The PDK used here is IHP SG13G2 with a modified .lib file: the timing, capacitance and power values were changed, while the .lef, .gds and wire RC files are unchanged. All results below are for the modified .lib, and differ from what the original PDK gives.

## src/rtl/lsu_pkg.sv

```systemverilog
// lsu_pkg: shared definitions for the load/store bus interface.
// Holds size encodings, the FSM state encoding, the default timeout and
// the misalignment helper used when LSU_MISALIGN_CHECK_EN is defined.
package lsu_pkg;

  localparam logic [1:0] SZ_BYTE = 2'b00;
  localparam logic [1:0] SZ_HALF = 2'b01;
  localparam logic [1:0] SZ_WORD = 2'b10;

  localparam int TIMEOUT_CYC_DEF = 16;

  typedef enum logic [1:0] {
    ST_IDLE = 2'b00,
    ST_REQ  = 2'b01,
    ST_WAIT = 2'b10,
    ST_DONE = 2'b11
  } lsu_state_e;

  // Half needs addr[0]=0; word (and the 11 encoding, treated as word) needs addr[1:0]=0.
  function automatic logic lsu_misaligned(input logic [1:0] addr_lo, input logic [1:0] size);
    logic mis;
    case (size)
      SZ_BYTE: mis = 1'b0;
      SZ_HALF: mis = addr_lo[0];
      default: mis = (addr_lo != 2'b00);
    endcase
    return mis;
  endfunction

endpackage

```

## src/rtl/lsu_align.sv

```systemverilog
// lsu_align: combinational lane logic for the load/store bus interface.
// Generates byte enables and replicated store data from the low address
// bits and size, and extracts/extends a load lane from the raw bus word.
module lsu_align
  import lsu_pkg::*;
(
  input  logic [1:0]  addr_lo_i,
  input  logic [1:0]  size_i,
  input  logic        uns_i,
  input  logic [31:0] wdata_i,
  input  logic [31:0] rdata_i,
  output logic [3:0]  be_o,
  output logic [31:0] wdata_o,
  output logic [31:0] rdata_o
);

  logic [7:0]  byte_s;
  logic [15:0] half_s;

  // Store side: byte enables and lane replication so any lane carries the data.
  always_comb begin
    be_o    = 4'b1111;
    wdata_o = wdata_i;
    case (size_i)
      SZ_BYTE: begin
        be_o    = 4'b0001 << addr_lo_i;
        wdata_o = {4{wdata_i[7:0]}};
      end
      SZ_HALF: begin
        be_o    = 4'b0011 << {addr_lo_i[1], 1'b0};
        wdata_o = {2{wdata_i[15:0]}};
      end
      default: begin
        be_o    = 4'b1111;
        wdata_o = wdata_i;
      end
    endcase
  end

  // Load side: pick the addressed lane, then sign- or zero-extend it.
  always_comb begin
    byte_s  = 8'h00;
    half_s  = 16'h0000;
    rdata_o = rdata_i;
    case (addr_lo_i)
      2'b00:   byte_s = rdata_i[7:0];
      2'b01:   byte_s = rdata_i[15:8];
      2'b10:   byte_s = rdata_i[23:16];
      default: byte_s = rdata_i[31:24];
    endcase
    half_s = addr_lo_i[1] ? rdata_i[31:16] : rdata_i[15:0];
    case (size_i)
      SZ_BYTE: rdata_o = uns_i ? {24'h000000, byte_s} : {{24{byte_s[7]}}, byte_s};
      SZ_HALF: rdata_o = uns_i ? {16'h0000, half_s} : {{16{half_s[15]}}, half_s};
      default: rdata_o = rdata_i;
    endcase
  end

endmodule

```

## src/rtl/lsu_bus_if.sv

```systemverilog
// lsu_bus_if: turns the control FSM's memory strobes into a single
// request/grant/response transaction on the data-memory bus.
// Optional feature: define LSU_MISALIGN_CHECK_EN to reject misaligned
// half/word accesses with err and no bus request. Undefined (default),
// the low address bits are simply truncated by the lane logic.
// All outputs are driven from flops; reset is synchronous, active-low.
module lsu_bus_if
  import lsu_pkg::*;
#(
  parameter int TIMEOUT_CYC = TIMEOUT_CYC_DEF
) (
  input  logic        clk,
  input  logic        rst_n,
  input  logic        mem_en,
  input  logic        mem_read_en,
  input  logic        mem_write_en,
  input  logic [31:0] addr,
  input  logic [31:0] wdata,
  input  logic [1:0]  size,
  input  logic        uns,
  output logic [31:0] rdata,
  output logic        done,
  output logic        busy,
  output logic        err,
  output logic        bus_req,
  output logic        bus_we,
  output logic [31:0] bus_addr,
  output logic [3:0]  bus_be,
  output logic [31:0] bus_wdata,
  input  logic        bus_gnt,
  input  logic        bus_rvalid,
  input  logic [31:0] bus_rdata
);

  localparam int            CW       = $clog2(TIMEOUT_CYC + 1);
  localparam logic [CW-1:0] CNT_LAST = CW'(TIMEOUT_CYC - 1);
  localparam logic [CW-1:0] CNT_ONE  = CW'(1);

  lsu_state_e  state_q, state_d;
  logic [31:0] addr_q, addr_d;
  logic [31:0] wdata_q, wdata_d;
  logic [1:0]  size_q, size_d;
  logic        uns_q, uns_d;
  logic        we_q, we_d;
  logic [CW-1:0] cnt_q, cnt_d;
  logic [31:0] rdata_q, rdata_d;

  logic        bus_req_q, bus_we_q, done_q, err_q, busy_q;
  logic [31:0] bus_addr_q, bus_wdata_q;
  logic [3:0]  bus_be_q;

  logic        latch_s, fail_s, capture_s, timeout_s, misalign_s;
  logic [1:0]  al_addr_s, al_size_s;
  logic        al_uns_s;
  logic [31:0] al_wdata_s, al_wdata_rep_s, al_rdata_ext_s;
  logic [3:0]  al_be_s;

`ifdef LSU_MISALIGN_CHECK_EN
  assign misalign_s = lsu_misaligned(addr[1:0], size);
`else
  assign misalign_s = 1'b0;
`endif

  assign timeout_s = (cnt_q == CNT_LAST);

  // Feed the lane logic from the live inputs while idle (to register the
  // request fields on entry) and from the latched request afterwards.
  always_comb begin
    if (state_q == ST_IDLE) begin
      al_addr_s  = addr[1:0];
      al_size_s  = size;
      al_uns_s   = uns;
      al_wdata_s = wdata;
    end else begin
      al_addr_s  = addr_q[1:0];
      al_size_s  = size_q;
      al_uns_s   = uns_q;
      al_wdata_s = wdata_q;
    end
  end

  lsu_align u_align (
    .addr_lo_i (al_addr_s),
    .size_i    (al_size_s),
    .uns_i     (al_uns_s),
    .wdata_i   (al_wdata_s),
    .rdata_i   (bus_rdata),
    .be_o      (al_be_s),
    .wdata_o   (al_wdata_rep_s),
    .rdata_o   (al_rdata_ext_s)
  );

  // Next-state logic; gnt and rvalid only count in their own states.
  always_comb begin
    state_d   = state_q;
    latch_s   = 1'b0;
    fail_s    = 1'b0;
    capture_s = 1'b0;
    case (state_q)
      ST_IDLE: begin
        if (mem_en) begin
          if ((mem_read_en ^ mem_write_en) && !misalign_s) begin
            state_d = ST_REQ;
            latch_s = 1'b1;
          end else begin
            state_d = ST_DONE;
            fail_s  = 1'b1;
          end
        end else begin
          state_d = ST_IDLE;
        end
      end
      ST_REQ: begin
        if (bus_gnt && we_q) begin
          state_d = ST_DONE;
        end else if (timeout_s) begin
          state_d = ST_DONE;
          fail_s  = 1'b1;
        end else if (bus_gnt) begin
          state_d = ST_WAIT;
        end else begin
          state_d = ST_REQ;
        end
      end
      ST_WAIT: begin
        if (bus_rvalid) begin
          state_d   = ST_DONE;
          capture_s = 1'b1;
        end else if (timeout_s) begin
          state_d = ST_DONE;
          fail_s  = 1'b1;
        end else begin
          state_d = ST_WAIT;
        end
      end
      ST_DONE: state_d = ST_IDLE;
      default: state_d = ST_IDLE;
    endcase
  end

  // Next values for the latched request, timeout counter and load result.
  always_comb begin
    addr_d  = addr_q;
    wdata_d = wdata_q;
    size_d  = size_q;
    uns_d   = uns_q;
    we_d    = we_q;
    cnt_d   = cnt_q;
    rdata_d = rdata_q;
    if (latch_s) begin
      addr_d  = addr;
      wdata_d = wdata;
      size_d  = size;
      uns_d   = uns;
      we_d    = mem_write_en;
      cnt_d   = {CW{1'b0}};
    end else if ((state_q == ST_REQ) || (state_q == ST_WAIT)) begin
      cnt_d = cnt_q + CNT_ONE;
    end else begin
      cnt_d = cnt_q;
    end
    if (capture_s) begin
      rdata_d = al_rdata_ext_s;
    end else begin
      rdata_d = rdata_q;
    end
  end

  // State, latched request, counter and load data registers.
  always_ff @(posedge clk) begin
    if (!rst_n) begin
      state_q <= ST_IDLE;
      addr_q  <= 32'h0000_0000;
      wdata_q <= 32'h0000_0000;
      size_q  <= 2'b00;
      uns_q   <= 1'b0;
      we_q    <= 1'b0;
      cnt_q   <= {CW{1'b0}};
      rdata_q <= 32'h0000_0000;
    end else begin
      state_q <= state_d;
      addr_q  <= addr_d;
      wdata_q <= wdata_d;
      size_q  <= size_d;
      uns_q   <= uns_d;
      we_q    <= we_d;
      cnt_q   <= cnt_d;
      rdata_q <= rdata_d;
    end
  end

  // Output flops decoded from the next state so each output lines up with its state.
  always_ff @(posedge clk) begin
    if (!rst_n) begin
      bus_req_q   <= 1'b0;
      bus_we_q    <= 1'b0;
      done_q      <= 1'b0;
      err_q       <= 1'b0;
      busy_q      <= 1'b0;
      bus_addr_q  <= 32'h0000_0000;
      bus_be_q    <= 4'b0000;
      bus_wdata_q <= 32'h0000_0000;
    end else begin
      bus_req_q <= (state_d == ST_REQ);
      bus_we_q  <= (state_d == ST_REQ) && we_d;
      done_q    <= (state_d == ST_DONE);
      err_q     <= fail_s;
      busy_q    <= (state_d != ST_IDLE);
      if (latch_s) begin
        bus_addr_q  <= {addr[31:2], 2'b00};
        bus_be_q    <= al_be_s;
        bus_wdata_q <= al_wdata_rep_s;
      end else begin
        bus_addr_q  <= bus_addr_q;
        bus_be_q    <= bus_be_q;
        bus_wdata_q <= bus_wdata_q;
      end
    end
  end

  assign rdata     = rdata_q;
  assign done      = done_q;
  assign busy      = busy_q;
  assign err       = err_q;
  assign bus_req   = bus_req_q;
  assign bus_we    = bus_we_q;
  assign bus_addr  = bus_addr_q;
  assign bus_be    = bus_be_q;
  assign bus_wdata = bus_wdata_q;

endmodule

```

## config.mk

```make
export PLATFORM = ihp-sg13g2
export DESIGN_NAME = lsu_bus_if
export DESIGN_NICKNAME = d
export VERILOG_FILES = /design/src/rtl/lsu_pkg.sv /design/src/rtl/lsu_align.sv /design/src/rtl/lsu_bus_if.sv
export SDC_FILE = /design/constraint.sdc
export NUM_CORES = 1
export LEC_CHECK = 0
export ABC_AREA = 0
export CAP_MARGIN = 40
export CORE_ASPECT_RATIO = 0.6
export CORE_MARGIN = 25
export CORE_UTILIZATION = 50
export CTS_CLUSTER_SIZE = 7
export DETAILED_ROUTE_END_ITERATION = 10
export DONT_BUFFER_PORTS = 1
export GPL_TIMING_DRIVEN = 0
export LIB_FILES = /design/modified/sg13g2_stdcell_typ_1p20V_25C.lib
export PLACE_DENSITY = 0.77
export SETUP_SLACK_MARGIN = 0.3
export SYNTH_ARGS = -nofsm -noshare
export SYNTH_HDL_FRONTEND = slang
export SYNTH_SLANG_ARGS = --single-unit
```

## constraint.sdc

```tcl
create_clock -name clk -period 2.54 [get_ports clk]
set_clock_uncertainty 0.2 [all_clocks]
set_input_delay 0.381 -clock clk [delete_from_list [all_inputs] [get_ports clk]]
set_output_delay 0.381 -clock clk [all_outputs]
set_load 0.01 [all_outputs]
```

## ihp-sg13g2_excerpts/config.mk

```make
# From ihp-sg13g2/config.mk (excerpt)
# The design's config.mk overrides what is set with ?=.
export DONT_USE_CELLS += \
sg13g2_lgcp_1 \
sg13g2_sighold \
sg13g2_slgcp_1 \
sg13g2_dfrbp_2
export CORE_MARGIN ?= 17.5
export PLACE_DENSITY ?= 0.65
export MIN_ROUTING_LAYER    ?= Metal2
export MAX_ROUTING_LAYER    ?= Metal5
```

## ihp-sg13g2_excerpts/tech.lef

```lef
# From ihp-sg13g2/lef/sg13g2_tech.lef (excerpt)
LAYER Metal2
  TYPE ROUTING ;
  DIRECTION VERTICAL ;
  PITCH 0.48 ;
  WIDTH 0.20 ;
END Metal2
LAYER Metal3
  TYPE ROUTING ;
  DIRECTION HORIZONTAL ;
  PITCH 0.42 ;
  WIDTH 0.20 ;
END Metal3
LAYER Metal4
  TYPE ROUTING ;
  DIRECTION VERTICAL ;
  PITCH 0.48 ;
  WIDTH 0.20 ;
END Metal4
LAYER Metal5
  TYPE ROUTING ;
  DIRECTION HORIZONTAL ;
  PITCH 0.42 ;
  WIDTH 0.20 ;
END Metal5
# From ihp-sg13g2/lef/sg13g2_stdcell.lef (excerpt)
SITE CoreSite
  CLASS CORE ;
  SIZE 0.48 BY 3.78 ;
END CoreSite
```

## ihp-sg13g2_excerpts/setRC.tcl

```tcl
# From ihp-sg13g2/setRC.tcl (excerpt)
# kohm/um and pF/um, for estimates until the routed wires are extracted.
set_layer_rc -layer Metal2 -resistance 2.53519E-03 -capacitance 1.69121E-04
set_layer_rc -layer Metal3 -resistance 1.54329E-03 -capacitance 1.82832E-04
set_layer_rc -layer Metal4 -resistance 6.31424E-04 -capacitance 1.66454E-04
set_layer_rc -layer Metal5 -resistance 6.84051E-04 -capacitance 8.57431E-05
set_wire_rc -signal -resistance 2.07259E-03 -capacitance 1.73072E-04
set_wire_rc -clock -resistance 2.48603E-03 -capacitance 1.44812E-04
```

## ihp-sg13g2_excerpts/modified/cells.lib

```liberty
/* modified .lib: these are not the original PDK's values */
/* An excerpt, not the whole library; the values are the modified ones that the flow read. Cells:
   for some kinds of gate, the type with the most instances after synthesis (run 1). Some cells of
   the worst setup path after synthesis (run 1) are included. Some of that path's arcs have their
   delay table, with only the index points near the path's slews and loads. Of an arc's conditions,
   only those that set its delay on the path are kept. The other tables are samples, cut to their
   first index points. Other cells, attributes and tables are omitted. */
/* /design/modified/sg13g2_stdcell_typ_1p20V_25C.lib (modified) */
library (sg13g2_stdcell_typ_1p20V_25C) {
  delay_model : table_lookup;
  capacitive_load_unit (1,pf);
  leakage_power_unit : "1pW";
  time_unit : "1ns";
  voltage_unit : "1V";
  nom_voltage : 1.2;
  power_lut_template (POWER_7x7ds1) {
    variable_1 : input_transition_time;
    variable_2 : total_output_net_capacitance;
  }
  lu_table_template (TIMING_DELAY_7x7ds1) {
    variable_1 : input_net_transition;
    variable_2 : total_output_net_capacitance;
  }
  power_lut_template (passive_POWER_7x1ds1) {
    variable_1 : input_transition_time;
  }
  cell (sg13g2_a21oi_1) {
    area : 9.072;
    cell_leakage_power : 109.898;
    pin (Y) {
      direction : "output";
      function : "!((A1*A2)+B1)";
      internal_power () {
        related_pin : "B1";
        rise_power (POWER_7x7ds1) {
          index_1 ("0.0186, 0.0966");
          index_2 ("0.001, 0.0234, 0.039");
          values ( \
            "0.00174178, 0.0020893, 0.00205724", \
            "0.00169561, 0.00189601, 0.00193331" \
          );
        }
      }
    }
    pin (A1) {
      direction : "input";
      capacitance : 0.00334545;
    }
    pin (A2) {
      direction : "input";
      capacitance : 0.00338493;
    }
    pin (B1) {
      direction : "input";
      capacitance : 0.0031949;
    }
  }
  cell (sg13g2_a21oi_2) {
    area : 14.5152;
    pin (Y) {
      direction : "output";
      function : "!((A1*A2)+B1)";
      timing () {
        related_pin : "A1";
        timing_sense : negative_unate;
        timing_type : combinational;
        cell_rise (TIMING_DELAY_7x7ds1) {
          index_1 ("0.0186, 0.0966");
          index_2 ("0.001, 0.0468, 0.078");
          values ( \
            "0.0503733, 0.210654, 0.317422", \
            "0.0794115, 0.248854, 0.356165" \
          );
        }
      }
    }
    pin (A1) {
      direction : "input";
      capacitance : 0.00645247;
    }
    pin (A2) {
      direction : "input";
      capacitance : 0.00674911;
    }
    pin (B1) {
      direction : "input";
      capacitance : 0.00626052;
    }
  }
  cell (sg13g2_and2_1) {
    area : 9.072;
    cell_leakage_power : 72.9333;
    pin (X) {
      direction : "output";
      function : "(A*B)";
      timing () {
        related_pin : "A";
        timing_sense : positive_unate;
        timing_type : combinational;
        cell_rise (TIMING_DELAY_7x7ds1) {
          index_1 ("0.0966, 0.174, 0.3294, 0.6408");
          index_2 ("0.001, 0.0234");
          values ( \
            "0.175307, 0.299476", \
            "0.212908, 0.338547", \
            "0.266049, 0.396881", \
            "0.33691, 0.480668" \
          );
        }
      }
    }
    pin (A) {
      direction : "input";
      capacitance : 0.00205947;
    }
    pin (B) {
      direction : "input";
      capacitance : 0.00205426;
    }
  }
  cell (sg13g2_buf_1) {
    area : 7.2576;
    cell_leakage_power : 57.3648;
    pin (X) {
      direction : "output";
      function : "A";
    }
    pin (A) {
      direction : "input";
      capacitance : 0.00255763;
    }
  }
  cell (sg13g2_buf_4) {
    area : 14.5152;
    pin (X) {
      direction : "output";
      function : "A";
      timing () {
        related_pin : "A";
        timing_sense : positive_unate;
        timing_type : combinational;
        cell_rise (TIMING_DELAY_7x7ds1) {
          index_1 ("0.0186, 0.0966, 0.174");
          index_2 ("0.001, 0.0936");
          values ( \
            "0.126136, 0.26072", \
            "0.20036, 0.33705", \
            "0.252883, 0.393975" \
          );
        }
      }
    }
    pin (A) {
      direction : "input";
      capacitance : 0.00418343;
    }
  }
  cell (sg13g2_buf_8) {
    area : 23.5872;
    pin (X) {
      direction : "output";
      function : "A";
      timing () {
        related_pin : "A";
        timing_sense : positive_unate;
        timing_type : combinational;
        cell_rise (TIMING_DELAY_7x7ds1) {
          index_1 ("0.0186, 0.0966, 0.174, 0.3294");
          index_2 ("0.001, 0.1872");
          values ( \
            "0.0994493, 0.229106", \
            "0.166748, 0.298497", \
            "0.210531, 0.345776", \
            "0.273842, 0.417031" \
          );
        }
      }
    }
    pin (A) {
      direction : "input";
      capacitance : 0.00967933;
    }
  }
  cell (sg13g2_dfrbpq_1) {
    area : 48.9888;
    cell_leakage_power : 306.31;
    pin (Q) {
      direction : "output";
      function : "IQ";
      timing () {
        related_pin : "CLK";
        timing_sense : non_unate;
        timing_type : rising_edge;
        cell_rise (TIMING_DELAY_7x7ds1) {
          index_1 ("0.0186, 0.0966, 0.174");
          index_2 ("0.001, 0.0234");
          values ( \
            "0.178196, 0.252574", \
            "0.221027, 0.29606", \
            "0.250289, 0.325185" \
          );
        }
      }
    }
    pin (CLK) {
      direction : "input";
      capacitance : 0.00213265;
      internal_power () {
        rise_power (passive_POWER_7x1ds1) {
          index_1 ("0.0186, 0.0966");
          values ( \
            "0.00950025, 0.00916803" \
          );
        }
      }
    }
    pin (D) {
      direction : "input";
      capacitance : 0.00109311;
    }
    pin (RESET_B) {
      direction : "input";
      capacitance : 0.00391673;
    }
    ff (IQ,IQN) {
      clear : "RESET_B'";
      clocked_on : "CLK";
      next_state : "D";
    }
  }
  cell (sg13g2_inv_1) {
    area : 5.4432;
    cell_leakage_power : 47.8824;
    pin (Y) {
      direction : "output";
      function : "!(A)";
      timing () {
        related_pin : "A";
        timing_sense : negative_unate;
        timing_type : combinational;
        cell_rise (TIMING_DELAY_7x7ds1) {
          index_1 ("0.0186, 0.0966, 0.174");
          index_2 ("0.001, 0.0234");
          values ( \
            "0.0312583, 0.129043", \
            "0.0605468, 0.193616", \
            "0.0751781, 0.244766" \
          );
        }
      }
    }
    pin (A) {
      direction : "input";
      capacitance : 0.00237998;
    }
  }
  cell (sg13g2_mux2_1) {
    area : 18.144;
    cell_leakage_power : 231.559;
    pin (X) {
      direction : "output";
      function : "(!S*A0)+(S*A1)";
    }
    pin (A0) {
      direction : "input";
      capacitance : 0.00208541;
    }
    pin (A1) {
      direction : "input";
      capacitance : 0.00216346;
    }
    pin (S) {
      direction : "input";
      capacitance : 0.00378773;
    }
  }
  cell (sg13g2_mux4_1) {
    area : 38.1024;
    pin (X) {
      direction : "output";
      function : "(A0*(!S0*!S1))+(A1*(S0*!S1))+(A2*(!S0*S1))+(A3*(S0*S1))";
      timing () {
        related_pin : "S1";
        timing_sense : positive_unate;
        timing_type : combinational;
        when : "(!A1 * A3 * S0)";
        cell_fall (TIMING_DELAY_7x7ds1) {
          index_1 ("0.0186, 0.0966");
          index_2 ("0.001, 0.0234");
          values ( \
            "0.0942203, 0.179105", \
            "0.125512, 0.210299" \
          );
        }
      }
    }
    pin (A0) {
      direction : "input";
      capacitance : 0.0020868;
    }
    pin (A1) {
      direction : "input";
      capacitance : 0.00206981;
    }
    pin (A2) {
      direction : "input";
      capacitance : 0.00208579;
    }
    pin (A3) {
      direction : "input";
      capacitance : 0.00213211;
    }
    pin (S0) {
      direction : "input";
      capacitance : 0.00618659;
    }
    pin (S1) {
      direction : "input";
      capacitance : 0.00376354;
    }
  }
  cell (sg13g2_nand2_1) {
    area : 7.2576;
    cell_leakage_power : 72.3086;
    pin (Y) {
      direction : "output";
      function : "!(A*B)";
      timing () {
        related_pin : "A";
        timing_sense : negative_unate;
        timing_type : combinational;
        cell_rise (TIMING_DELAY_7x7ds1) {
          index_1 ("0.0186, 0.0966, 0.174");
          index_2 ("0.001, 0.0234, 0.039");
          values ( \
            "0.0270344, 0.103364, 0.154814", \
            "0.0520097, 0.15412, 0.207406", \
            "0.0644734, 0.194337, 0.253986" \
          );
        }
      }
      internal_power () {
        related_pin : "B";
        rise_power (POWER_7x7ds1) {
          index_1 ("0.0186, 0.0966");
          index_2 ("0.001, 0.0234");
          values ( \
            "0.00136189, 0.00146489", \
            "0.00125538, 0.00136985" \
          );
        }
      }
    }
    pin (A) {
      direction : "input";
      capacitance : 0.00227988;
    }
    pin (B) {
      direction : "input";
      capacitance : 0.00235271;
    }
  }
  cell (sg13g2_nor2_1) {
    area : 7.2576;
    cell_leakage_power : 41.4618;
    pin (Y) {
      direction : "output";
      function : "!(A+B)";
      timing () {
        related_pin : "A";
        timing_sense : negative_unate;
        timing_type : combinational;
        cell_rise (TIMING_DELAY_7x7ds1) {
          index_1 ("0.0186, 0.0966");
          index_2 ("0.001, 0.0234");
          values ( \
            "0.0448843, 0.185021", \
            "0.0702033, 0.218323" \
          );
        }
      }
    }
    pin (A) {
      direction : "input";
      capacitance : 0.00237173;
    }
    pin (B) {
      direction : "input";
      capacitance : 0.00227687;
    }
  }
  cell (sg13g2_o21ai_1) {
    area : 9.072;
    cell_leakage_power : 92.4472;
    pin (Y) {
      direction : "output";
      function : "!((A1+A2)*B1)";
      timing () {
        related_pin : "A1";
        timing_sense : negative_unate;
        timing_type : combinational;
        cell_rise (TIMING_DELAY_7x7ds1) {
          index_1 ("0.0186, 0.0966, 0.174");
          index_2 ("0.001, 0.0234");
          values ( \
            "0.0909044, 0.304133", \
            "0.129674, 0.348204", \
            "0.154882, 0.38592" \
          );
        }
      }
    }
    pin (A1) {
      direction : "input";
      capacitance : 0.00306811;
    }
    pin (A2) {
      direction : "input";
      capacitance : 0.00303995;
    }
    pin (B1) {
      direction : "input";
      capacitance : 0.00292076;
    }
  }
  cell (sg13g2_or2_1) {
    area : 9.072;
    cell_leakage_power : 67.788;
    pin (X) {
      direction : "output";
      function : "(A+B)";
      timing () {
        related_pin : "A";
        timing_sense : positive_unate;
        timing_type : combinational;
        cell_rise (TIMING_DELAY_7x7ds1) {
          index_1 ("0.0186, 0.0966");
          index_2 ("0.001, 0.0234");
          values ( \
            "0.0715857, 0.155373", \
            "0.118784, 0.203236" \
          );
        }
      }
    }
    pin (A) {
      direction : "input";
      capacitance : 0.00222187;
    }
    pin (B) {
      direction : "input";
      capacitance : 0.00206741;
    }
  }
  cell (sg13g2_tiehi) {
    area : 7.2576;
    cell_leakage_power : 62.7114;
    pin (L_HI) {
      direction : "output";
      function : "1";
    }
  }
  cell (sg13g2_xnor2_1) {
    area : 14.5152;
    cell_leakage_power : 157.761;
    pin (Y) {
      direction : "output";
      function : "!(A^B)";
      timing () {
        related_pin : "A";
        timing_sense : non_unate;
        timing_type : combinational;
        cell_rise (TIMING_DELAY_7x7ds1) {
          index_1 ("0.0186, 0.0966, 0.174");
          index_2 ("0.001, 0.0234, 0.039");
          values ( \
            "0.0603797, 0.206921, 0.306745", \
            "0.090951, 0.242627, 0.342856", \
            "0.109942, 0.273467, 0.374562" \
          );
        }
      }
    }
    pin (A) {
      direction : "input";
      capacitance : 0.00494718;
    }
    pin (B) {
      direction : "input";
      capacitance : 0.00447771;
    }
  }
}
```

The following results are with the modified .lib, not the original.
# The excerpt's cells in the synthesized netlist (run 1)
# cell_type count total_area_um2
set synth_cell_usage {}
lappend synth_cell_usage {nand2_1 197 1429.7}
lappend synth_cell_usage {dfrbpq_1 148 7250.3}
lappend synth_cell_usage {a21oi_1 129 1170.3}
lappend synth_cell_usage {o21ai_1 87 789.3}
lappend synth_cell_usage {buf_1 54 391.9}
lappend synth_cell_usage {inv_1 30 163.3}
lappend synth_cell_usage {mux2_1 23 417.3}
lappend synth_cell_usage {nor2_1 22 159.7}
lappend synth_cell_usage {and2_1 15 136.1}
lappend synth_cell_usage {a21oi_2 11 159.7}
lappend synth_cell_usage {buf_4 5 72.6}
lappend synth_cell_usage {xnor2_1 4 58.1}
lappend synth_cell_usage {buf_8 2 47.2}
lappend synth_cell_usage {mux4_1 1 38.1}
lappend synth_cell_usage {or2_1 1 9.1}
lappend synth_cell_usage {tiehi 1 7.3}
lappend synth_cell_usage {{other types (15)} 107 1113.3}
lappend synth_cell_usage {total 837 13413.1}

# Worst setup path after synthesis (run 1), arc by arc
# OpenSTA, ideal clock, no wires.
dict set report synth_path_start {
  kind {register to register}
  launch_clock_arrival_ns 0.0000
}
# cell_type arc edge_in_out input_slew_ns fanout load_cap_pF cell_delay_ns out_arrival_ns
set synth_arcs {}
lappend synth_arcs {dfrbpq_1 CLK->Q rise->rise 0.0000 1 0.0098 0.1973 0.1973}
lappend synth_arcs {buf_8 A->X rise->rise 0.0582 10 0.0299 0.1540 0.3512}
lappend synth_arcs {or2_1 A->X rise->rise 0.0535 1 0.0044 0.1053 0.4566}
lappend synth_arcs {buf_4 A->X rise->rise 0.0388 7 0.0268 0.1830 0.6396}
lappend synth_arcs {mux2_1 S->X rise->fall 0.0788 1 0.0029 0.1836 0.8232}
lappend synth_arcs {buf_2 A->X fall->fall 0.0383 3 0.0115 0.1502 0.9733}
lappend synth_arcs {mux4_1 S1->X fall->fall 0.0561 2 0.0099 0.1429 1.1163}
lappend synth_arcs {a21oi_2 A1->Y fall->rise 0.0644 9 0.0287 0.1676 1.2839}
lappend synth_arcs {and2_1 A->X rise->rise 0.1767 1 0.0098 0.2634 1.5473}
lappend synth_arcs {buf_8 A->X rise->rise 0.1018 7 0.0396 0.1970 1.7443}
lappend synth_arcs {buf_16 A->X rise->rise 0.0649 10 0.0639 0.1618 1.9062}
lappend synth_arcs {a21oi_2 A1->Y rise->fall 0.0564 1 0.0011 0.0587 1.9648}
dict set report synth_path_end {
  t_arrival_ns 1.9648
  required_time_ns 2.1910
  path_slack_ns 0.2262
}

The following results are with the modified .lib, not the original.
==> impl_results.md, run 1 <==
* Hold WS at 16.45 ps
* Core box area at 26290 um2
* Synth cell count leaders: nand2_1 (197), dfrbpq_1 (148), a21oi_1 (129)
* Fin nets at 1367
* Post-synthesis sequential area ratio at 54.05%
* Setup TNS at -35430 ps
* CTS tree: done
* Placed cell count at 1044
* Failing checks: max-fanout violations, negative setup slack
* Outcome: finished with violations
* Placed wire-length estimate at 29360 um
* Slew Limit Fails at 0
* Count leader, synth: nand2_1
* Wire per inst at 47.00 um
* YS warnings at 1
* Syn avg cell area at 16.03 um2
* Metal3 wire len at 24070 um
* First-pass GRT wire length at 74530 um
* Final core utilization at 85.65%
* Delay-heaviest family, CP: buffers and inverters
* Peak supply drop at 7918 uV
* Die span in x at 261.5 um
* Final WS setup at -600.0 ps
* Final cell count without fillers at 1271
* Nature of the critical path endpoint: flip-flop
* Period utilization at 123.6%
* Worst-path maximum fanout at 7
* Drt pass-1 iters at 5
* Diode count at 0
* Root Buffer: buf_8
* Fin. Hold Viols at 0
* Number of remaining DRC errors at 0
* DIE AREA at 46240 um2
* Yosys top cell by area: dfrbpq_1
* Max cap viols at 0
* Total power at 6.761 mW
* I/O pin count at 211
* Area Overhead vs Synth at 67.83%
* Share of the synthesized area in the top cell type at 54.05%
* CTS Buffer Depth at 3
* Final setup vio count at 137
* Grt ovf at 0
* Synthesized flop and latch total at 148
* Fill count at 623
* Pins over their fanout limit at 1
* Worst path max stage delay at 290 ps
* Primary FF master, synth: dfrbpq_1
* Total GRT Usage at 14.66%
* Crit path DAT at 3580 ps
* Vias at 9275
* Worst slew pin tran at 570.8 ps
* Vias per cell at 7.297
* Initial DRC count at 1344
* Clock Pin Slew Worst Setup and Hold Paths at 50 ps
* Input/output buffers at 0
* WL Metal4 at 9450 um
* Synth top area cells: dfrbpq_1 (54%), nand2_1 (11%), a21oi_1 (8.7%)
* Most common cell on crit path: buf_16
* Slew headroom at 77.24%
* Tmin final at 3140 ps
* Hold crit path type: in -> reg
* Layout cell share with drive strength beyond 1 at 26.75%
* Post-route cell area at 22510 um2
* Initial antenna violation count at 0
* Initial Util at 51.03%
* Worst setup SP type: flip-flop
* Fmax at 318.5 MHz
* CTS Sinks at 148
* Synthesized cell area at 13410 um2
* Required @ worst endpoint at 2980 ps
* H-tree depth at 5
* RSZ-0062 raised after global routing: true
* RePlAce Congestion at 0.5523
* Placed Area at 14920 um2
* Core Rows at 33
* Slowest cell on crit path: and3_1
* Total wire length at 59730 um
* ANT nets after route at 0
* Largest net degree at the start of global routing at 17
* Leak pwr at 417.1 nW
* Skew-Pair Late Insertion Delay at 800 ps
* Crit-path cells: buf_8 > buf_16 > or2_1 > buf_8 > buf_16 > buf_16 > a21o_1 > buf_8 > buf_16 > buf_16 > a22oi_1 > nand4_1 > and3_1
* Die height at 176.9 um
* Synth cell types at 31
* Buf+Inv Stages, Crit Path at 8
* Vias in the first global route at 8607
* Well Taps at 0
* DRT Metal2 WL at 25890 um
* Placement Setup Slack at -1219 ps
* Critical path type: reg -> reg
* PD cells at 300.3 nW/um2
* CTS buffer count at 49
* Cell count after synthesis at 837
## layout make-up
cell class	instances	area [um2]	area share, %
flip-flops and latches	148	7254	32.22
clock inverters	12	65.32	0.2901
plain buffers	74	1818	8.075
tie cells	150	1089	4.836
clock buffers	49	1504	6.681
multi-input cells	583	6000	26.65
inverters	30	181.4	0.8059
repair buffers	225	4601	20.44
## flip-flops by register name (all words and copies together), names as in the netlist, 2 cells and up
name / count
bus_be: 4
bus_addr: 30
wdata_q: 32
addr_q: 2
size_q: 2
state_q: 2
cnt_q: 5
bus_wdata: 32
rdata: 32
## layout by cell type (no fill, tap or decap), types with 3 or more instances in the layout
master           n
buf_2           17
nor3_2           3
dlygate4sd3_1  106
and2_1          14
xnor2_1          4
buf_8           65
and3_1           8
nor2b_1          8
nor3_1           3
nor2_2           5
tiehi          148
a21oi_1         68
nand2b_1        10
nand4_1          9
a22oi_1         19
o21ai_1         87
nand3_1         26
nand2_2         80
inv_1           40
nor2_1          17
buf_16          87
nand2_1        117
mux2_2           3
dfrbpq_1       146
buf_1           69
mux2_1          20
a21oi_2         72
## kinds of logic after synthesis
family          share of synthesized area [%]
simple gates                            18.07
flops                                   54.05
compound gates                          17.54
xor+xnor                               0.6493
mux                                     3.395
other cells                            0.1082
buf+inv                                 6.182
## per-layer routing
| layer | up-vias | track usage, % | part of all wire, % |
|---|---|---|---|
| Metal4 | 71 | 2.589 | 16 |
| Metal5 | - | 0.1409 | 0.54 |
| Metal2 | 4401 | 36.10 | 43 |
| Metal3 | 1144 | 21.74 | 40 |
| Metal1 | 3659 | - | - |
## path summary, 6_finish.rpt
path,startpoint,end,slack (ps),cells past startpoint
hold / removal,bus_rvalid,rdata[5],20,4
hold reg to reg,wdata_q[8],wdata_q[8],180,2
setup reg to reg,state_q[0],bus_wdata[28],-600,13
setup / recovery,state_q[0],bus_wdata[28],-600,13
## power breakdown
part,total (mW),switching [mW],internal [mW]
Combinational,1.54,0.872,0.664
Clock,2.20,0.939,1.26
Sequential,3.02,0.131,2.89
## worst reg2reg max path, stage delays in order, from the launching register on
cell and delay (ps):
dfrbpq_2 230, buf_8 150, buf_16 140, or2_1 190, buf_8 220, buf_16 180, buf_16 160, a21o_1 170
buf_8 200, buf_16 170, buf_16 150, a22oi_1 280, nand4_1 280, and3_1 290
## what timing repair did
action,4_1_cts,5_1_grt
hold buffers,105,3
hold endpoints to repair,147,11
resized for setup,380,71
setup buffers,40,18
endpoints found under the setup margin,142,148
pin swaps,122,27
(Power assumes the default switching activity.)
==> run 2: changes to the inputs <==
--- a/config.mk
+++ b/config.mk
@@ -15,7 +15,7 @@
 export DONT_BUFFER_PORTS = 1
 export GPL_TIMING_DRIVEN = 0
 export LIB_FILES = /design/modified/sg13g2_stdcell_typ_1p20V_25C.lib
-export PLACE_DENSITY = 0.77
+export PLACE_DENSITY = 0.8
 export SETUP_SLACK_MARGIN = 0.3
 export SYNTH_ARGS = -nofsm -noshare
 export SYNTH_HDL_FRONTEND = slang
==> constraint.sdc (replaced) <==
create_clock -name clk -period 2.6 [get_ports clk]
set_clock_uncertainty 0.2 [all_clocks]
set_input_delay 0.39 -clock clk [delete_from_list [all_inputs] [get_ports clk]]
set_output_delay 0.39 -clock clk [all_outputs]
set_load 0.01 [all_outputs]
The following results are with the modified .lib, not the original.
==> impl_results.md, run 2 (synthesis results as in run 1) <==
* H-tree depth at 5 (unchanged)
* Fin. Hold Viols at 0 (unchanged)
* Delay-heaviest family, CP: buffers and inverters
* Core Rows at 33 (unchanged)
* Max cap viols at 0 (unchanged)
* Worst-path maximum fanout at 6 (-1)
* Total GRT Usage at 13.20% (-1.5 points)
* Grt ovf at 0 (unchanged)
* Fin nets at 1364 (-0.22%)
* Die span in x at 261.5 um (unchanged)
* CTS buffer count at 49 (unchanged)
* Most common cell on crit path: buf_16
* Slew headroom at 72.68% (-4.6 points)
* Placed Area at 14920 um2 (unchanged)
* Most frequent cells in the layout: tiehi (148), dfrbpq_1 (147), dlygate4sd3_1 (107), nand2_2 (102), nand2_1 (95)
* Initial antenna violation count at 1 (+1)
* Critical path type: reg -> reg
* Initial Util at 51.03% (unchanged)
* Worst setup SP type: flip-flop
* Root Buffer: buf_8
* Vias per cell at 7.445 (+2.0%)
* Total power at 6.634 mW (-1.9%)
* Final setup vio count at 97 (-29%)
* Input/output buffers at 0 (unchanged)
* Peak supply drop at 7917 uV (about the same)
* Initial DRC count at 1449 (+7.8%)
* Wire per inst at 49.23 um (+4.8%)
* Failing checks: max-fanout violations, negative setup slack
* Largest net degree at the start of global routing at 17 (unchanged)
* Vias in the first global route at 8226 (-4.4%)
* CTS Buffer Depth at 3 (unchanged)
* I/O pin count at 211 (unchanged)
* Tmin final at 3018 ps (-122.0 ps)
* Hold crit path type: in -> reg
* Crit path DAT at 3460 ps (-120 ps)
* Core box area at 26290 um2 (unchanged)
* ANT nets after route at 0 (unchanged)
* Pins over their fanout limit at 1 (unchanged)
* Worst slew pin tran at 684.9 ps (+114.2 ps)
* Crit-path cells: buf_8 > buf_16 > or2_1 > buf_8 > buf_16 > buf_16 > a21o_1 > buf_8 > buf_16 > buf_16 > a22oi_1 > nand4_1 > and3_1
* Area Overhead vs Synth at 68.90%
* Vias at 9463 (+2.0%)
* Nature of the critical path endpoint: flip-flop
* First-pass GRT wire length at 67620 um (-9.3%)
* DIE AREA at 46240 um2 (unchanged)
* Skew-Pair Late Insertion Delay at 800 ps (about the same)
* Required @ worst endpoint at 3040 ps (+60 ps)
* Clock Pin Slew Worst Setup and Hold Paths at 50 ps (about the same)
* Leak pwr at 412.7 nW (-1.1%)
* Drt pass-1 iters at 5 (unchanged)
* Post-route cell area at 22660 um2 (+0.64%)
* PD cells at 292.8 nW/um2 (-2.5%)
* Outcome: finished with violations
* Well Taps at 0 (unchanged)
* Commonest non-fill, non-tap cell in the layout: tiehi
* RSZ-0062 raised after global routing: true
* CTS Sinks at 148 (unchanged)
* RePlAce Congestion at 0.5560 (+0.67%)
* Fmax at 331.3 MHz (+4.0%)
* Total wire length at 62570 um (+4.8%)
* Period utilization at 116.1% (-7.5 points)
* Placed wire-length estimate at 29770 um (+1.4%)
* Final WS setup at -418.0 ps (+182.0 ps)
* Number of remaining DRC errors at 0 (unchanged)
* Slowest cell on crit path: nand4_1
* Slew Limit Fails at 0 (unchanged)
* CTS tree: done
* Worst path max stage delay at 340 ps (+50 ps)
* Layout cell share with drive strength beyond 1 at 30.52% (+3.8 points)
* Buf+Inv Stages, Crit Path at 8 (unchanged)
* Die height at 176.9 um (unchanged)
## run 2: changes by cell type in the layout (fill, tap and decap cells not counted), moves of 5 or more
cell     change
nand2_1     -22
buf_8       +10
a21oi_1     -17
nand2_2     +22
a21oi_2     +17
buf_1        -9
buf_16       -5
## run 2: tightest hold or removal path: stages
cell and delay, ps:
nand2_1 50, nand3_1 110, o21ai_1 130, o21ai_1 150, and2_1 170
## run 2: final cells by class
type                       instances  area (um2)
multi-input combinational        583        6174
timing repair buffer             222        4610
clock inverter                    12       65.32
fill                             597        3629
antenna                            3       16.33
tie                              150        1089
inverter                          30       176.0
clock buffer                      49        1504
sequential                       148        7252
buffer                            74        1769
## run 2: path summary, 6_finish.rpt
check        slack [ps]         from            end  cells after the start
max                -420   state_q[0]  bus_wdata[25]                     13
min                  90    wdata[16]  bus_wdata[16]                      5
max reg2reg        -420   state_q[0]  bus_wdata[25]                     13
min reg2reg         180  wdata_q[11]    wdata_q[11]                      2
## run 2: power breakdown
part / internal (mW) / switching (mW)
logic: 0.635 / 0.887
clock network: 1.23 / 0.927
registers: 2.82 / 0.128
## run 2: layer usage
| layer | global-route usage [%] | wire length [um] |
|---|---|---|
| Metal2 | 32.16 | 26000 |
| Metal3 | 19.66 | 24930 |
| Metal4 | 2.760 | 10780 |
| Metal5 | 0 | 865 |
## run 2: what timing repair did
action                     CTS  global route
hold endpoints to repair   146            11
pin swaps                   32            88
hold buffers               104             3
setup buffers               25            31
gates cloned                 0             0
setup endpoints to repair  143           148
resized for setup          174           326
## run 2: stage by stage
step | hold slack, ps | setup TNS, ps | worst slack (ps) | utilization (%) | std cells
after floorplan | 108.1 | 0 | 286.2 | - | 985
after global placement | 124.3 | -512.3 | -145.2 | 55.12 | 985
after detailed placement | 124.6 | -83610 | -1141 | 56.75 | 1044
after CTS | -467.5 | -2318 | -133.0 | 74.61 | 1234
after global routing | 59.94 | -22680 | -449.8 | 86.19 | 1271
final | 86.43 | -14280 | -418.0 | 86.19 | 1271
==> run 3: changes to the inputs <==
--- a/config.mk
+++ b/config.mk
@@ -6,6 +6,7 @@
 export NUM_CORES = 1
 export LEC_CHECK = 0
 export ABC_AREA = 0
+export ABC_CLOCK_PERIOD_IN_PS = 2600
 export CAP_MARGIN = 40
 export CORE_ASPECT_RATIO = 0.6
 export CORE_MARGIN = 25
@@ -15,8 +16,9 @@
 export DONT_BUFFER_PORTS = 1
 export GPL_TIMING_DRIVEN = 0
 export LIB_FILES = /design/modified/sg13g2_stdcell_typ_1p20V_25C.lib
-export PLACE_DENSITY = 0.8
+export PLACE_DENSITY = 0.79
 export SETUP_SLACK_MARGIN = 0.3
 export SYNTH_ARGS = -nofsm -noshare
 export SYNTH_HDL_FRONTEND = slang
+export SYNTH_HIERARCHICAL = 1
 export SYNTH_SLANG_ARGS = --single-unit
The following results are with the modified .lib, not the original.
==> impl_results.md, run 3 <==
* Diode count at 0 (-3)
* Worst path max stage delay at 250 ps (-90 ps)
* Post-synthesis sequential area ratio at 50.01% (-4.0 points)
* Fin. Hold Viols at 0 (unchanged)
* Critical path type: reg -> reg
* Synthesized flop and latch total at 148 (unchanged)
* Vias in the first global route at 7158 (-13%)
* Pins over their fanout limit at 1 (unchanged)
* Die span in x at 269.8 um (+3.2%)
* Buf+Inv Stages, Crit Path at 10 (+2)
* Final core utilization at 75.56% (-11 points)
* Slew Limit Fails at 0 (unchanged)
* Grt ovf at 0 (unchanged)
* Post-route cell area at 21300 um2 (-6.0%)
* Period utilization at 126.0% (+9.9 points)
* Wire per inst at 37.02 um (-25%)
* Worst slew pin tran at 551.7 ps (-133.3 ps)
* Primary FF master, synth: dfrbpq_1
* Fin nets at 1269 (-7.0%)
* Syn avg cell area at 18.93 um2 (+18%)
* Tmin final at 3276 ps (+257.7 ps)
* Most frequent cells in the layout: mux2_1 (156), tiehi (148), dfrbpq_1 (147), and2_1 (106), dlygate4sd3_1 (106)
* Placed Area at 16020 um2 (+7.4%)
* Cell count after synthesis at 766 (-8.5%)
* Root Buffer: buf_8
* Crit path DAT at 3670 ps (+210 ps)
* Peak supply drop at 4202 uV (-47%)
* Nature of the critical path endpoint: flip-flop
* Clock Pin Slew Worst Setup and Hold Paths at 50 ps (about the same)
* ANT nets after route at 0 (unchanged)
* Vias per cell at 6.082 (-18%)
* Most common cell on crit path: buf_16
* Worst hold path depth at 4 (-1)
* Final cell count without fillers at 1173 (-7.7%)
* RSZ-0062 raised after global routing: true
* Launch point of the critical path: state_q[1]
* R2r worst-path depth at 17 (+4)
* Worst-path maximum fanout at 6 (unchanged)
* Final setup vio count at 93 (-4.1%)
* Well Taps at 0 (unchanged)
* DIE AREA at 49090 um2 (+6.1%)
* Slowest cell on crit path: o21ai_1
* Crit-path cells: buf_8 > or2_1 > buf_8 > buf_16 > buf_16 > buf_16 > buf_16 > mux2_2 > buf_8 > buf_16 > nor2b_2 > a22oi_1 > buf_2 > buf_1 > o21ai_1 > nand2_1 > a21oi_1
* Failing checks: max-fanout violations, negative setup slack
* Count leader, synth: mux2_1
* Number of remaining DRC errors at 0 (unchanged)
* YS warnings at 4 (+3)
* Core Rows at 34 (+3.0%)
* Share of the synthesized area in the top cell type at 50.01% (-4.0 points)
* Hold crit path type: in -> reg
* Placed cell count at 969 (-7.2%)
* Input/output buffers at 0 (unchanged)
* Placement Setup Slack at -2130 ps (-989.2 ps)
* Setup TNS at -27010 ps (-12730 ps)
* WP depth at 17 (+4)
* Fmax at 305.3 MHz (-7.9%)
* Drt pass-1 iters at 5 (unchanged)
* CTS tree: done
* Commonest non-fill, non-tap cell in the layout: mux2_1
* CTS Sinks at 148 (unchanged)
* Area Overhead vs Synth at 46.92%
* Largest net degree at the start of global routing at 17 (unchanged)
* Worst setup SP type: flip-flop
* Final WS setup at -675.6 ps (-257.7 ps)
* CTS Buffer Depth at 3 (unchanged)
* Outcome: finished with violations
* CTS buffer count at 49 (unchanged)
* Slew headroom at 78.00% (+5.3 points)
* Placed wire-length estimate at 29640 um (-0.43%)
* Total GRT Usage at 10.88% (-2.3 points)
* Synth top area cells: dfrbpq_1 (50%), mux2_1 (20%), and2_1 (6.6%)
* Synthesized cell area at 14500 um2 (+8.1%)
* First-pass GRT wire length at 59530 um (-12%)
* FF-to-FF Start: state_q[1]
* H-tree depth at 5 (unchanged)
* Core box area at 28190 um2 (+7.3%)
* Initial Util at 51.43% (+0.40 points)
* PD cells at 292.7 nW/um2 (about the same)
* Required @ worst endpoint at 3000 ps (-40 ps)
* I/O pin count at 211 (unchanged)
* Total wire length at 43430 um (-31%)
* Initial DRC count at 429 (-70%)
* Yosys top cell by area: dfrbpq_1
* Synth cell count leaders: mux2_1 (158), dfrbpq_1 (148), and2_1 (106)
* Initial antenna violation count at 0 (-1)
* RePlAce Congestion at 0.5857 (+5.3%)
* Max cap viols at 0 (unchanged)
* HP Start: wdata[1]
* Vias at 7134 (-25%)
* Layout cell share with drive strength beyond 1 at 18.84% (-12 points)
* Delay-heaviest family, CP: buffers and inverters
* Leak pwr at 562.2 nW (+36%)
* Skew-Pair Late Insertion Delay at 770 ps (-30 ps)
* Die height at 181.9 um (+2.8%)
* Synth cell types at 31 (unchanged)
[run 3: changes by cell type after synthesis, sizes merged, moves of 6 or more]
cell    delta
a21o      +31
a21oi     -91
and2      +91
and3       -8
inv       -24
mux2     +135
nand2    -130
nand2b     -8
nand3     -22
nand4      -6
nor2       -7
nor2b     +11
o21ai     -41
[run 3: layer usage]
| layer | global-route usage (%) | wire (um) | up-vias |
|---|---|---|---|
| Metal1 | - | - | 3403 |
| Metal3 | 17.82 | 19250 | 361 |
| Metal2 | 26.04 | 21000 | 3366 |
| Metal4 | 0.5528 | 3170 | 4 |
| Metal5 | 0 | 13 | - |
[run 3: final cells by class]
class / count / area, um2
Tie cell: 150 / 1089
Fill cell: 1072 / 6891
Clock buffer: 49 / 1504
Clock inverter: 12 / 65.32
Inverter: 6 / 34.47
Sequential cell: 148 / 7252
Buffer: 75 / 1232
Timing Repair Buffer: 198 / 3411
Multi-Input combinational cell: 535 / 6713
[run 3: cells by family (layout without fill, tap and decap cells)]
family,count (synthesis),in the layout,share of synthesized area [%]
multiplexers,158,158,19.77
buffers and inverters,81,340,6.045
other,2,150,0.1001
AND/OR/NAND/NOR,224,224,13.12
XOR/XNOR,7,7,0.7008
flip-flops,148,148,50.01
AO/OA/AOI/OAI,146,146,10.26
[run 3: power breakdown]
part           switching [mW]  internal (mW)
sequential             0.0916           2.80
combinational           0.632          0.643
clock                   0.839           1.23
total                    1.56           4.67
[run 3: worst paths after layout]
| check | end | slack [ps] |
|---|---|---|
| worst max-delay path | rdata[7] | -680 |
| worst min-delay path | bus_wdata[17] | 60 |
| worst max register to register | rdata[7] | -680 |
| worst min register to register | cnt_q[1] | 210 |
[run 3: stage by stage]
stage	hold WS, ps	power [mW]
4_1_cts	2.953	6.010
6_report	55.12	6.235
2_1_floorplan	145.8	3.498
3_5_place_dp	180.0	3.758
3_3_place_gp	165.9	3.695
5_1_grt	40.15	6.451
[run 3: what timing repair did]
action                                  4_1_cts  5_1_grt
cloned                                        0        0
endpoints found under the setup margin      128      141
setup buffers                                21       16
resized for setup                           100      123
hold buffers                                106        2
hold endpoints to repair                    133        6
pin swaps                                    10       13
[run 3: worst register-to-register path, delay by kind of cell, from the launching register on]
family	cells	stage delay (ps)
buffers and inverters	10	1580
AO/OA/AOI/OAI	3	520
multiplexers	1	180
AND/OR/NAND/NOR	3	390
flip-flops	1	220
